--- src/rtl/mem_loader.sv ---
// Byte-serial loader for the second write port of a data memory.
// Bytes arrive MSB-first from a switch bank, are packed into 32-bit words and
// written at an auto-incrementing word address. An address strobe reloads the
// write address from the same byte input.
module mem_loader #(
  parameter int unsigned       ADDR_W   = 9,
  parameter logic [ADDR_W-1:0] MAX_ADDR = 9'h1FF
) (
  input  logic              clk,
  input  logic              rst,
  input  logic [7:0]        din,
  input  logic              din_stb,
  input  logic              addr_stb,
  input  logic              mem_ready,
  output logic              mem_we,
  output logic [ADDR_W-1:0] mem_addr,
  output logic [31:0]       mem_wdata,
  output logic [1:0]        byte_idx,
  output logic [ADDR_W-1:0] word_count,
  output logic              busy,
  output logic              full,
  output logic              drop_err
);

  typedef enum logic [1:0] {
    StIdle,
    StCollect,
    StWrite,
    StFull
  } state_e;

  state_e      state_q;
  // Upper three bytes of the word being assembled; the fourth byte comes
  // straight from din when the word completes.
  logic [23:0] asm_q;

  // The write strobe is the pending-write flag itself.
  assign busy = mem_we;

  // Loader FSM with all outputs registered.
  always_ff @(posedge clk) begin
    if (rst) begin
      state_q    <= StIdle;
      asm_q      <= '0;
      mem_we     <= 1'b0;
      mem_addr   <= '0;
      mem_wdata  <= '0;
      byte_idx   <= '0;
      word_count <= '0;
      full       <= 1'b0;
      drop_err   <= 1'b0;
    end else begin
      case (state_q)
        StIdle, StCollect: begin
          if (addr_stb) begin
            // Address load wins over a simultaneous data byte.
            mem_addr   <= ADDR_W'(din);
            byte_idx   <= '0;
            word_count <= '0;
            full       <= 1'b0;
            asm_q      <= '0;
            state_q    <= StIdle;
            if (din_stb) begin
              drop_err <= 1'b1;
            end
          end else if (din_stb) begin
            asm_q <= {asm_q[15:0], din};
            if (byte_idx == 2'd3) begin
              mem_wdata <= {asm_q, din};
              byte_idx  <= '0;
              mem_we    <= 1'b1;
              state_q   <= StWrite;
            end else begin
              byte_idx <= byte_idx + 2'd1;
              state_q  <= StCollect;
            end
          end
        end

        StWrite: begin
          // Strobes cannot disturb a pending write; they only flag the loss.
          if (din_stb || addr_stb) begin
            drop_err <= 1'b1;
          end
          if (mem_ready) begin
            mem_we     <= 1'b0;
            word_count <= word_count + ADDR_W'(1);
            if (mem_addr == MAX_ADDR) begin
              full    <= 1'b1;
              state_q <= StFull;
            end else begin
              mem_addr <= mem_addr + ADDR_W'(1);
              state_q  <= StIdle;
            end
          end
        end

        StFull: begin
          if (addr_stb) begin
            mem_addr   <= ADDR_W'(din);
            byte_idx   <= '0;
            word_count <= '0;
            full       <= 1'b0;
            asm_q      <= '0;
            state_q    <= StIdle;
            if (din_stb) begin
              drop_err <= 1'b1;
            end
          end else if (din_stb) begin
            drop_err <= 1'b1;
          end
        end

        default: state_q <= StIdle;
      endcase
    end
  end

endmodule

--- config.mk ---
export PLATFORM = asap7
export DESIGN_NAME = mem_loader
export DESIGN_NICKNAME = d
export VERILOG_FILES = /design/src/rtl/mem_loader.sv
export SDC_FILE = /design/constraint.sdc
export NUM_CORES = 1
export LEC_CHECK = 0
export ABC_AREA = 1
export BUFFER_PORTS_ARGS = -buffer_cell BUFx2_ASAP7_75t_R
export CAP_MARGIN = 10
export CORE_MARGIN = 2.5
export CORE_UTILIZATION = 47
export CORNER = TC
export CTS_BUF_LIST = BUFx4_ASAP7_75t_R
export CTS_CLUSTER_DIAMETER = 15
export DETAILED_ROUTE_END_ITERATION = 8
export PLACE_DENSITY = 0.8
export SYNTH_ARGS = -nofsm -noshare
export SYNTH_HDL_FRONTEND = slang
export SYNTH_SLANG_ARGS = --single-unit
--- constraint.sdc ---
# times in ps, capacitances in fF
create_clock -name clk -period 480 [get_ports clk]
set_input_delay 96 -clock clk [delete_from_list [all_inputs] [get_ports clk]]
set_output_delay 96 -clock clk [all_outputs]
set_load 1 [all_outputs]
==> results of run 1 <==
-- cell families after synthesis --
kind of cell / share of synthesized area [%]
DFF: 43.1
and+or+nand+nor: 21.8
buffers and inverters: 9.44
xor gates and xnor gates: 1.17
AOI/OAI and AO/OA: 24.5
-- cell usage after synthesis, drive strengths merged --
master and instances:
OR2 1, AND3 6, NAND3 5, AND2 35
AOI211 2, AO21 58, OA211 3, AOI21 38
XOR2 4, AO22 1, NOR2 53, NAND2 24
BUF 19, OA21 5, AO221 1, NOR3 1
INV 82, OAI21 21, DFFHQN 81
-- sequential cells by signal, summed over array words and instances (netlist names) --
register and cells:
mem_wdata 32, word_count 9, state_q 2, busy 1
drop_err 1, asm_q 24, byte_idx 2, full 1
mem_addr 9
-- worst paths after layout --
| kind | end | cells past startpoint | slack, ps |
|---|---|---|---|
| setup / recovery | mem_wdata[1] | 6 | 150 |
| hold / removal | mem_wdata[22] | 1 | 52 |
| setup reg to reg | mem_wdata[1] | 6 | 150 |
| hold reg to reg | mem_wdata[22] | 1 | 52 |
-- critical path, cell delays in order, from the launching register on --
cell and delay, ps:
DFFHQNx1_ASAP7_75t_R 64, NOR2x1_ASAP7_75t_R 23, AND3x1_ASAP7_75t_R 25, AND2x4_ASAP7_75t_R 34, INVx2_ASAP7_75t_R 87, NOR2x1_ASAP7_75t_R 34, AOI211x1_ASAP7_75t_R 20
-- cell type report --
type,count,area (um^2)
Fill cell,621,50.9
Multi-Input combinational cell,258,26.0
Sequential cell,81,23.6
Timing Repair Buffer,69,5.04
Inverter,82,3.70
Tap cell,78,2.27
Clock buffer,10,1.02
Clock inverter,6,0.525
-- power groups by stage --
stage / Combinational (W) / Clock, W / Sequential, W
global route: 0.0000371 / 0.000125 / 0.000205
CTS: 0.0000353 / 0.000118 / 0.000205
floorplan: 0.0000281 / 0 / 0.000213
global placement: 0.0000349 / 0 / 0.000214
finish: 0.0000349 / 0.000116 / 0.000205
detailed placement: 0.0000352 / 0 / 0.000214
-- stage by stage --
step / setup slack [ps] / hold slack [ps] / total power, W / area (um^2) / util (%)
2_1_floorplan: 213 / 51.4 / 0.000241 / 54.8 / -
3_3_place_gp: 124 / 52.9 / 0.000248 / 60.7 / 53.6
3_5_place_dp: 118 / 53.2 / 0.000249 / 60.7 / 53.6
4_1_cts: 160 / 52.7 / 0.000358 / 62.2 / 55.0
5_1_grt: 136 / 51.5 / 0.000367 / 62.2 / 55.0
6_report: 150 / 52.3 / 0.000356 / 62.2 / 55.0
-- per-layer routing --
metal  part of all wire [%]  GRT usage, %  vias to the layer above  routed length (um)
M1                        -             -                     1493                   -
M7                        0             0                        -                   0
M3                       45          9.30                      132                 457
M4                       11          3.19                       51                 113
M6                        0             0                        0                   0
M2                       38          10.5                     1829                 385
M5                      5.3          2.09                        0                  54
==> out/qor.txt, run 1 <==
===============================================================================
Antenna Diode Count                                                           0
Final ANT Viol Nets                                                           0
Master cell of the clock root buffer                               BUFx4_ASAP7_75t_R
Setup_tns                                                                  0 ps
Vias in the first global route                                            3,439
First-pass detailed-route iteration total                                     4
Iter 0 DRT Violations                                                        86
Net switching component of the power                                0.0000958 W
Number of I/O port buffers                                                   68
Commonest non-fill, non-tap cell in the layout                     DFFHQNx1_ASAP7_75t_R
Setup repair after global routing missed its margin                          no
Worst Setup End Kind                                                   register
Cell taking the most area after synthesis                          DFFHQNx1_ASAP7_75t_R
Number of buffers inserted during clock tree synthesis                        9
Maximum Capacitance Violations                                                0
Run status                                                         finished, final reports clean
Clock Power Share                                                         32.5%
Leakage power total                                                     55.1 nW
Fmax                                                                   3.03 GHz
Largest buffer count on any clock path                                        2
Horiz. Die Dim                                                          15.8 um
Post-route insts no fill                                                    584
Post-synth cell types                                                        26
Clock tree from TritonCTS                                                 built
Synthesized instance count                                                  440
Origin of the worst setup path                                      byte_idx[1]
Internal power of the cells                                          0.000260 W
Arrival time of data at the critical path endpoint                       379 ps
Transition time of the tightest slew-check pin                           221 ps
Shortest clock period the worst path allows after layout                 330 ps
Placer Congestion                                                         0.516
Worst R2R Start                                                     byte_idx[1]
Number of nets in the synthesized netlist                                   453
Part of the power in registers                                            57.6%
Via count                                                                 3,505
Category of the worst setup path launch point                          register
Seq cells post-synth                                                         81
Final period util                                                         68.8%
Worst Clk Skew                                                          4.61 ps
Total of warnings raised by yosys                                             1
Area added between synthesis and finish                                   13.5%
Placed cell count                                                           568
Mean cell area of the mapped netlist                                 0.125 um^2
Worst supply voltage drop on vdd                                        2330 uV
Logic gate share of total power                                            9.8%
Cell row count                                                               39
Final #Nets                                                                 514
Clock sinks                                                                  81
Biggest fanout along the worst timing path                                   39
Global route total overflow                                                   0
DRC                                                                           0
Global-route usage over all layers                                        5.08%
Core Area                                                              113 um^2
HPWL Detailed                                                            778 um
Via/cell ratio                                                             6.00
Start-to-end type of the worst setup path                          register to register
Post-cts repair resize count                                                  0
Total Routed Length                                                     1010 um
Commonest cells after routing, fill and taps aside                 81 x DFFHQNx1_ASAP7_75t_R, 76 x INVx1_ASAP7_75t_R, 68 x BUFx2_ASAP7_75t_R
Post-CTS Repair Setup Buffers                                                 0
PwrDens                                                            5720 nW/um^2
Routed length per instance                                              1.73 um
Top post-synthesis cells by area                                   DFFHQNx1_ASAP7_75t_R 43%, AO21x1_ASAP7_75t_R 9.3%, AOI21x1_ASAP7_75t_R 8.1%, NOR2x1_ASAP7_75t_R 7.7%, INVx1_ASAP7_75t_R 6.2%
Number of hold violations in the final report                                 0
Share of the yosys chip area belonging to registers                       43.1%
Wire length of the first global-routing pass                            1660 um
Required time at the endpoint of the critical path                       529 ps
Hold crit path type                                                register to register
Total of endpoints with negative setup slack in the final report              0
Clk pin slew, worst setup/hold paths                                      25 ps
Area of the die                                                        250 um^2
Area share of the largest cell type after synthesis                       43.1%
Post-synthesis instance area                                          54.8 um^2
Count of final max-slew check failures                                        0
Boundary pin count                                                           69
Worst-Skew Late Latency                                                   64 ps
Starting Density                                                          48.5%
# H-tree levels                                                               3
Fraction of layout instances using a drive strength above 1               29.2%
Sw Share                                                                  26.9%
Overall die height                                                      15.8 um
Critical hold path startpoint                                      mem_wdata[22]
Hold bufs inserted after CTS                                                  0
Max-slew headroom                                                         30.9%
Maximum number of pins on one net before global-route repair                 43
===============================================================================
Note: power is estimated with default switching activity, not from simulation.
==> run 2: changes to the inputs <==
--- a/config.mk
+++ b/config.mk
@@ -14,7 +14,7 @@
 export CTS_BUF_LIST = BUFx4_ASAP7_75t_R
 export CTS_CLUSTER_DIAMETER = 15
 export DETAILED_ROUTE_END_ITERATION = 8
-export PLACE_DENSITY = 0.8
+export PLACE_DENSITY = 0.82
 export SYNTH_ARGS = -nofsm -noshare
 export SYNTH_HDL_FRONTEND = slang
 export SYNTH_SLANG_ARGS = --single-unit
==> constraint.sdc (replaced) <==
# times in ps, capacitances in fF
create_clock -name clk -period 278 [get_ports clk]
set_input_delay 55.6 -clock clk [delete_from_list [all_inputs] [get_ports clk]]
set_output_delay 55.6 -clock clk [all_outputs]
set_load 1 [all_outputs]
==> out/qor.txt, run 2 (synthesized netlist as in run 1, its figures left out) <==
==================================================================================
Post-CTS Repair Setup Buffers                                                    0
Hold bufs inserted after CTS                                                     0
Setup repair after global routing missed its margin                             no
Transition time of the tightest slew-check pin                              109 ps
Most flops, register                                                     mem_wdata
DRC                                                                              0
Worst hold stages                                                                3
Boundary pin count                                                              69
Worst Clk Skew                                                             4.11 ps
Fraction of layout instances using a drive strength above 1                  30.5%
Starting Density                                                             48.5%
Required time at the endpoint of the critical path                          329 ps
Clk pin slew, worst setup/hold paths                                         24 ps
Area of the multi-input gates                                            26.0 um^2
Final Cell Area                                                          63.2 um^2
Final period util                                                            95.0%
Master cell of the clock root buffer                                  BUFx4_ASAP7_75t_R
Category of the worst setup path launch point                             register
Cell row count                                                                  39
Wire length of the first global-routing pass                               1660 um
Maximum number of pins on one net before global-route repair                    43
Leakage power total                                                        57.3 nW
Routed length per instance                                                 1.74 um
Count of final max-slew check failures                                           0
Overall power                                                           0.000605 W
Commonest non-fill, non-tap cell in the layout                        DFFHQNx1_ASAP7_75t_R
Clock sinks                                                                     81
Total of endpoints with negative setup slack in the final report                 0
Fmax                                                                      3.79 GHz
Regs by FF count                                                      mem_wdata: 32 flops, asm_q: 24 flops
Antenna Diode Count                                                              0
Via/cell ratio                                                                5.96
Post-cts repair resize count                                                     0
HPWL Detailed                                                               812 um
Setup_tns                                                                     0 ps
Final #Nets                                                                    524
Register area                                                            23.6 um^2
Hold slack                                                                 17.9 ps
Worst-Skew Late Latency                                                      63 ps
Total Routed Length                                                        1030 um
Arrival time of data at the critical path endpoint                          315 ps
Worst Setup End Kind                                                      register
Post-place instance area                                                 61.8 um^2
Global-route usage over all layers                                           5.12%
Placer Congestion                                                            0.522
Number of buffers inserted during clock tree synthesis                           9
Via count                                                                    3,536
Area of the die                                                           250 um^2
PwrDens                                                               9570 nW/um^2
Maximum Capacitance Violations                                                   0
Run status                                                            finished, final reports clean
Area added between synthesis and finish                                      15.3%
Horiz. Die Dim                                                             15.8 um
Start-to-end type of the worst setup path                             register to register
Biggest fanout along the worst timing path                                       8
Final ANT Viol Nets                                                              0
Number of hold violations in the final report                                    0
Max-slew headroom                                                            66.1%
Iter 0 DRT Violations                                                           45
Shortest clock period the worst path allows after layout                    264 ps
Hold crit path type                                                   input pin to register
Vias in the first global route                                               3,419
Largest buffer count on any clock path                                           2
Final-layout fill cell count                                                   604
Worst supply voltage drop on vdd                                           3760 uV
# H-tree levels                                                                  3
Clock tree from TritonCTS                                                    built
Number of I/O port buffers                                                      68
Worst Reg2Reg Path Length in Cells                                               7
Overall die height                                                         15.8 um
Flip-flop count of the largest register, all copies and words added             32
Core Area                                                                 113 um^2
Commonest cells after routing, fill and taps aside                    81 x DFFHQNx1_ASAP7_75t_R, 76 x INVx1_ASAP7_75t_R, 68 x BUFx2_ASAP7_75t_R
First-pass detailed-route iteration total                                        3
Global route total overflow                                                      0
==================================================================================
run 2: final timing paths:
check                     start            end  slack, ps
hold / removal           din[2]   mem_wdata[2]         18
setup reg to reg     state_q[1]    mem_addr[4]         14
hold reg to reg   mem_wdata[20]  mem_wdata[20]         52
setup / recovery     state_q[1]    mem_addr[4]         14
run 2: cell type report:
cell class	instances	share of cell area, %
Clock buffer	11	1.78
Clock inverter	4	0.415
Timing Repair Buffer	79	9.82
Inverter	82	5.86
Multi-Input combinational cell	258	41.2
Tap cell	78	3.60
Sequential cell	81	37.4
run 2: worst max-delay path: stages (launching register included):
cell and delay (ps):
DFFHQNx1_ASAP7_75t_R 70, INVx2_ASAP7_75t_R 27, NAND3x1_ASAP7_75t_R 21, NAND2x2_ASAP7_75t_R 33, INVx4_ASAP7_75t_R 15, AOI21x1_ASAP7_75t_R 45
OAI21x1_ASAP7_75t_R 25, NOR2x2_ASAP7_75t_R 14
run 2: per-stage QoR:
step	utilization (%)	std cells	setup WS, ps
3_5_place_dp	54.7	578	12.3
3_3_place_gp	54.7	578	20.4
4_1_cts	55.9	593	14.8
2_1_floorplan	-	440	22.4
6_report	55.9	593	13.9
5_1_grt	55.9	593	3.78
run 2: power breakdown:
group	total, W	switching [W]	internal, W	leakage [nW]
Combinational	0.0000624	0.0000363	0.0000260	37.9
Clock	0.000188	0.000113	0.0000757	1.57
Sequential	0.000354	0.00000523	0.000349	17.8
run 2: routing by layer:
layer / global-route usage (%) / vias up / routed length [um] / share of wire, %
M4: 3.16 / 46 / 133 / 13
M2: 10.1 / 1820 / 364 / 35
M3: 9.89 / 158 / 485 / 47
M1: - / 1512 / - / -
M5: 1.96 / 0 / 47 / 4.6
M7: 0 / - / 0 / 0
M6: 0 / 0 / 0 / 0
==> run 3: changes to the inputs <==
--- a/config.mk
+++ b/config.mk
@@ -5,7 +5,6 @@
 export SDC_FILE = /design/constraint.sdc
 export NUM_CORES = 1
 export LEC_CHECK = 0
-export ABC_AREA = 1
 export BUFFER_PORTS_ARGS = -buffer_cell BUFx2_ASAP7_75t_R
 export CAP_MARGIN = 10
 export CORE_MARGIN = 2.5
@@ -14,7 +13,7 @@
 export CTS_BUF_LIST = BUFx4_ASAP7_75t_R
 export CTS_CLUSTER_DIAMETER = 15
 export DETAILED_ROUTE_END_ITERATION = 8
-export PLACE_DENSITY = 0.82
+export PLACE_DENSITY = 0.83
 export SYNTH_ARGS = -nofsm -noshare
 export SYNTH_HDL_FRONTEND = slang
 export SYNTH_SLANG_ARGS = --single-unit
==> out/qor.txt, run 3 <==
==================================================================================
Top cells by count, synth                                             81 x DFFHQNx1_ASAP7_75t_R, 70 x INVx1_ASAP7_75t_R, 44 x OA211x2_ASAP7_75t_R, 35 x AND2x2_ASAP7_75t_R, 29 x NAND2x1_ASAP7_75t_R
Master cell of the clock root buffer                                  BUFx4_ASAP7_75t_R
Area share of and/or/nand/nor cells after synthesis                          17.7%
Critical path, cell by cell                                           OR5x1 > OR3x2 > BUFx3 > OA21x2 > AO21x1 > OA211x2
Routed length per instance                                                 1.95 um
Overall die height                                                         15.6 um
Number of buffer and inverter instances along the worst setup path               1
Fraction of layout instances using a drive strength above 1                  42.5%
Commonest non-fill, non-tap cell in the layout                        DFFHQNx1_ASAP7_75t_R
Final ANT Viol Nets                                                              0
Wire length of the first global-routing pass                               1700 um
Total Routed Length                                                        1080 um
Final Cell Area                                                          61.0 um^2
Slowest cell delay on critical path                                          61 ps
Core Area                                                                 108 um^2
Area of the die                                                           243 um^2
Setup repair after global routing missed its margin                             no
Largest family of logic cells by synthesized area                     compound AO/OA/AOI/OAI gates
Final period util                                                            97.5%
Compound-gate portion of the synthesized area                                26.7%
Number of hold violations in the final report                                    0
Largest buffer count on any clock path                                           2
Count of final max-slew check failures                                           0
Net switching component of the power                                    0.000155 W
Via count                                                                    3,672
PwrDens                                                               9820 nW/um^2
Fmax                                                                      3.69 GHz
Hold crit path type                                                   input pin to register
Top post-synthesis cells by area                                      DFFHQNx1_ASAP7_75t_R 45%, OA211x2_ASAP7_75t_R 9.8%, OAI22x1_ASAP7_75t_R 6.9%, AND2x2_ASAP7_75t_R 5.8%, INVx1_ASAP7_75t_R 5.8%
DRT M2 WL                                                                   417 um
Cell family contributing the most delay on the critical path          simple AND/OR/NAND/NOR gates
Part of the power in registers                                               59.0%
Worst Clk Skew                                                             3.81 ps
Cell taking the most area after synthesis                             DFFHQNx1_ASAP7_75t_R
Arrival time of data at the critical path endpoint                          331 ps
Adder and majority cell fraction of the synthesized area                        0%
Seq cells post-synth                                                            81
Via/cell ratio                                                                6.63
Number of buffers inserted during clock tree synthesis                           9
Max-slew headroom                                                            72.4%
Horiz. Die Dim                                                             15.6 um
Post-synthesis instance area                                             52.5 um^2
Leakage power total                                                        59.5 nW
Sw Share                                                                     25.9%
Logic gate share of total power                                               8.8%
Fraction of registers with async set or reset after synthesis                   0%
Total of warnings raised by yosys                                                1
DR WL M4                                                                    122 um
Placed cell count                                                              537
Worst Setup End Kind                                                      register
Transition time of the tightest slew-check pin                             88.5 ps
Clock tree from TritonCTS                                                    built
Boundary pin count                                                              69
Most frequently used flop master after synthesis                      DFFHQNx1_ASAP7_75t_R
Area added between synthesis and finish                                      16.1%
Final #Nets                                                                    486
Post-place instance area                                                 59.4 um^2
Post-route insts no fill                                                       554
Run status                                                            finished, final reports clean
DRC                                                                              0
Post-synth cell types                                                           31
Iter 0 DRT Violations                                                          122
Mean cell area of the mapped netlist                                    0.130 um^2
Maximum Capacitance Violations                                                   0
Biggest fanout along the worst timing path                                       5
Internal power of the cells                                             0.000444 W
Most flops, register                                                     mem_wdata
Antenna Diode Count                                                              0
Share of the yosys chip area belonging to registers                          45.0%
Required time at the endpoint of the critical path                          338 ps
Area share of the largest cell type after synthesis                          45.0%
Hold slack                                                                 12.6 ps
Number of nets in the synthesized netlist                                      416
Clock sinks                                                                     81
Clock Power Share                                                            32.2%
Total of endpoints with negative setup slack in the final report                 0
Clk pin slew, worst setup/hold paths                                         24 ps
Overall power                                                           0.000599 W
Placer Congestion                                                            0.555
Flip-flop count of the largest register, all copies and words added             32
Worst-Skew Late Latency                                                      63 ps
Number of I/O port buffers                                                      68
Maximum number of pins on one net before global-route repair                    57
# H-tree levels                                                                  3
Global route total overflow                                                      0
HPWL Detailed                                                               829 um
Global-route usage over all layers                                           5.37%
Start-to-end type of the worst setup path                             register to register
Setup_tns                                                                     0 ps
Post-synthesis xor/xnor area fraction                                       0.610%
Starting Density                                                             48.6%
Vias in the first global route                                               3,421
Commonest cells after routing, fill and taps aside                    81 x DFFHQNx1_ASAP7_75t_R, 69 x INVx1_ASAP7_75t_R, 68 x BUFx2_ASAP7_75t_R
Worst supply voltage drop on vdd                                           3660 uV
Synthesized instance count                                                     403
Cell with the most instances after synthesis                          DFFHQNx1_ASAP7_75t_R
Shortest clock period the worst path allows after layout                    271 ps
M3 routed wirelength                                                        498 um
Critical path's slowest cell                                          OR5x1_ASAP7_75t_R
Cell row count                                                                  38
First-pass detailed-route iteration total                                        4
Regs by FF count                                                      mem_wdata: 32 flops, asm_q: 24 flops
Category of the worst setup path launch point                             register
==================================================================================
[run 3: cell types whose count changed in the layout (fill, tap and decap cells not counted), moves of 9 or more]
cell / previous run / this run
NOR2x1_ASAP7_75t_R: 48 / 3
AOI21x1_ASAP7_75t_R: 38 / 5
BUFx3_ASAP7_75t_R: 6 / 15
OA211x2_ASAP7_75t_R: 3 / 44
OAI21x1_ASAP7_75t_R: 21 / 7
AO21x1_ASAP7_75t_R: 58 / 19
NAND2x1_ASAP7_75t_R: 20 / 29
OAI22x1_ASAP7_75t_R: 0 / 25
OR3x1_ASAP7_75t_R: 0 / 18
[run 3: layout make-up]
type | count | area (um^2)
clock buffer | 10 | 1.02
sequential | 81 | 23.6
fill | 571 | 47.0
multi-input combinational | 223 | 23.7
inverter | 71 | 3.13
tap | 76 | 2.22
clock inverter | 6 | 0.437
timing repair buffer | 87 | 6.91
[run 3: path summary, 6_finish.rpt]
check | from | endpoint | slack (ps) | depth (start not counted)
worst max-delay path | mem_addr[4] | mem_addr[7] | 7 | 6
worst min-delay path | rst | mem_addr[3] | 13 | 2
worst max register to register | mem_addr[4] | mem_addr[7] | 7 | 6
worst min register to register | full | full | 54 | 1
[run 3: per-stage QoR]
stage	worst slack, ps	util [%]
after detailed placement	-2.41	55.0
final	6.91	56.5
after global placement	2.46	55.0
after CTS	7.01	56.5
after floorplan	-2.21	-
after global routing	0.537	56.5
[run 3: timing repair]
action                                 CTS  global route
setup endpoints to repair                3             0
endpoints found under the hold margin    0             0
setup buffers                            1             0
resized for setup                        1             0
hold buffers                             0             0
[run 3: layer usage]
layer  part of all wire, %  track usage, %  up-vias
M1                       -               -     1493
M2                      39            11.4     1952
M3                      46            9.84      185
M4                      11            2.87       42
M5                     4.1            2.22        0
M6                       0               0        0
M7                       0               0        -
[run 3: power by group through the flow]
stage / sequential, W / combinational (W) / clock [W]
6_report: 0.000354 / 0.0000524 / 0.000193
3_3_place_gp: 0.000368 / 0.0000516 / 0
3_5_place_dp: 0.000368 / 0.0000522 / 0
4_1_cts: 0.000354 / 0.0000527 / 0.000195
2_1_floorplan: 0.000369 / 0.0000370 / 0
5_1_grt: 0.000354 / 0.0000552 / 0.000205
[run 3: kinds of logic (layout without fill, tap and decap cells)]
kind of cell	count (synthesis)	after routing
flops	81	81
buf+inv	99	174
xor+xnor	2	2
simple gates	104	104
compound gates	117	117
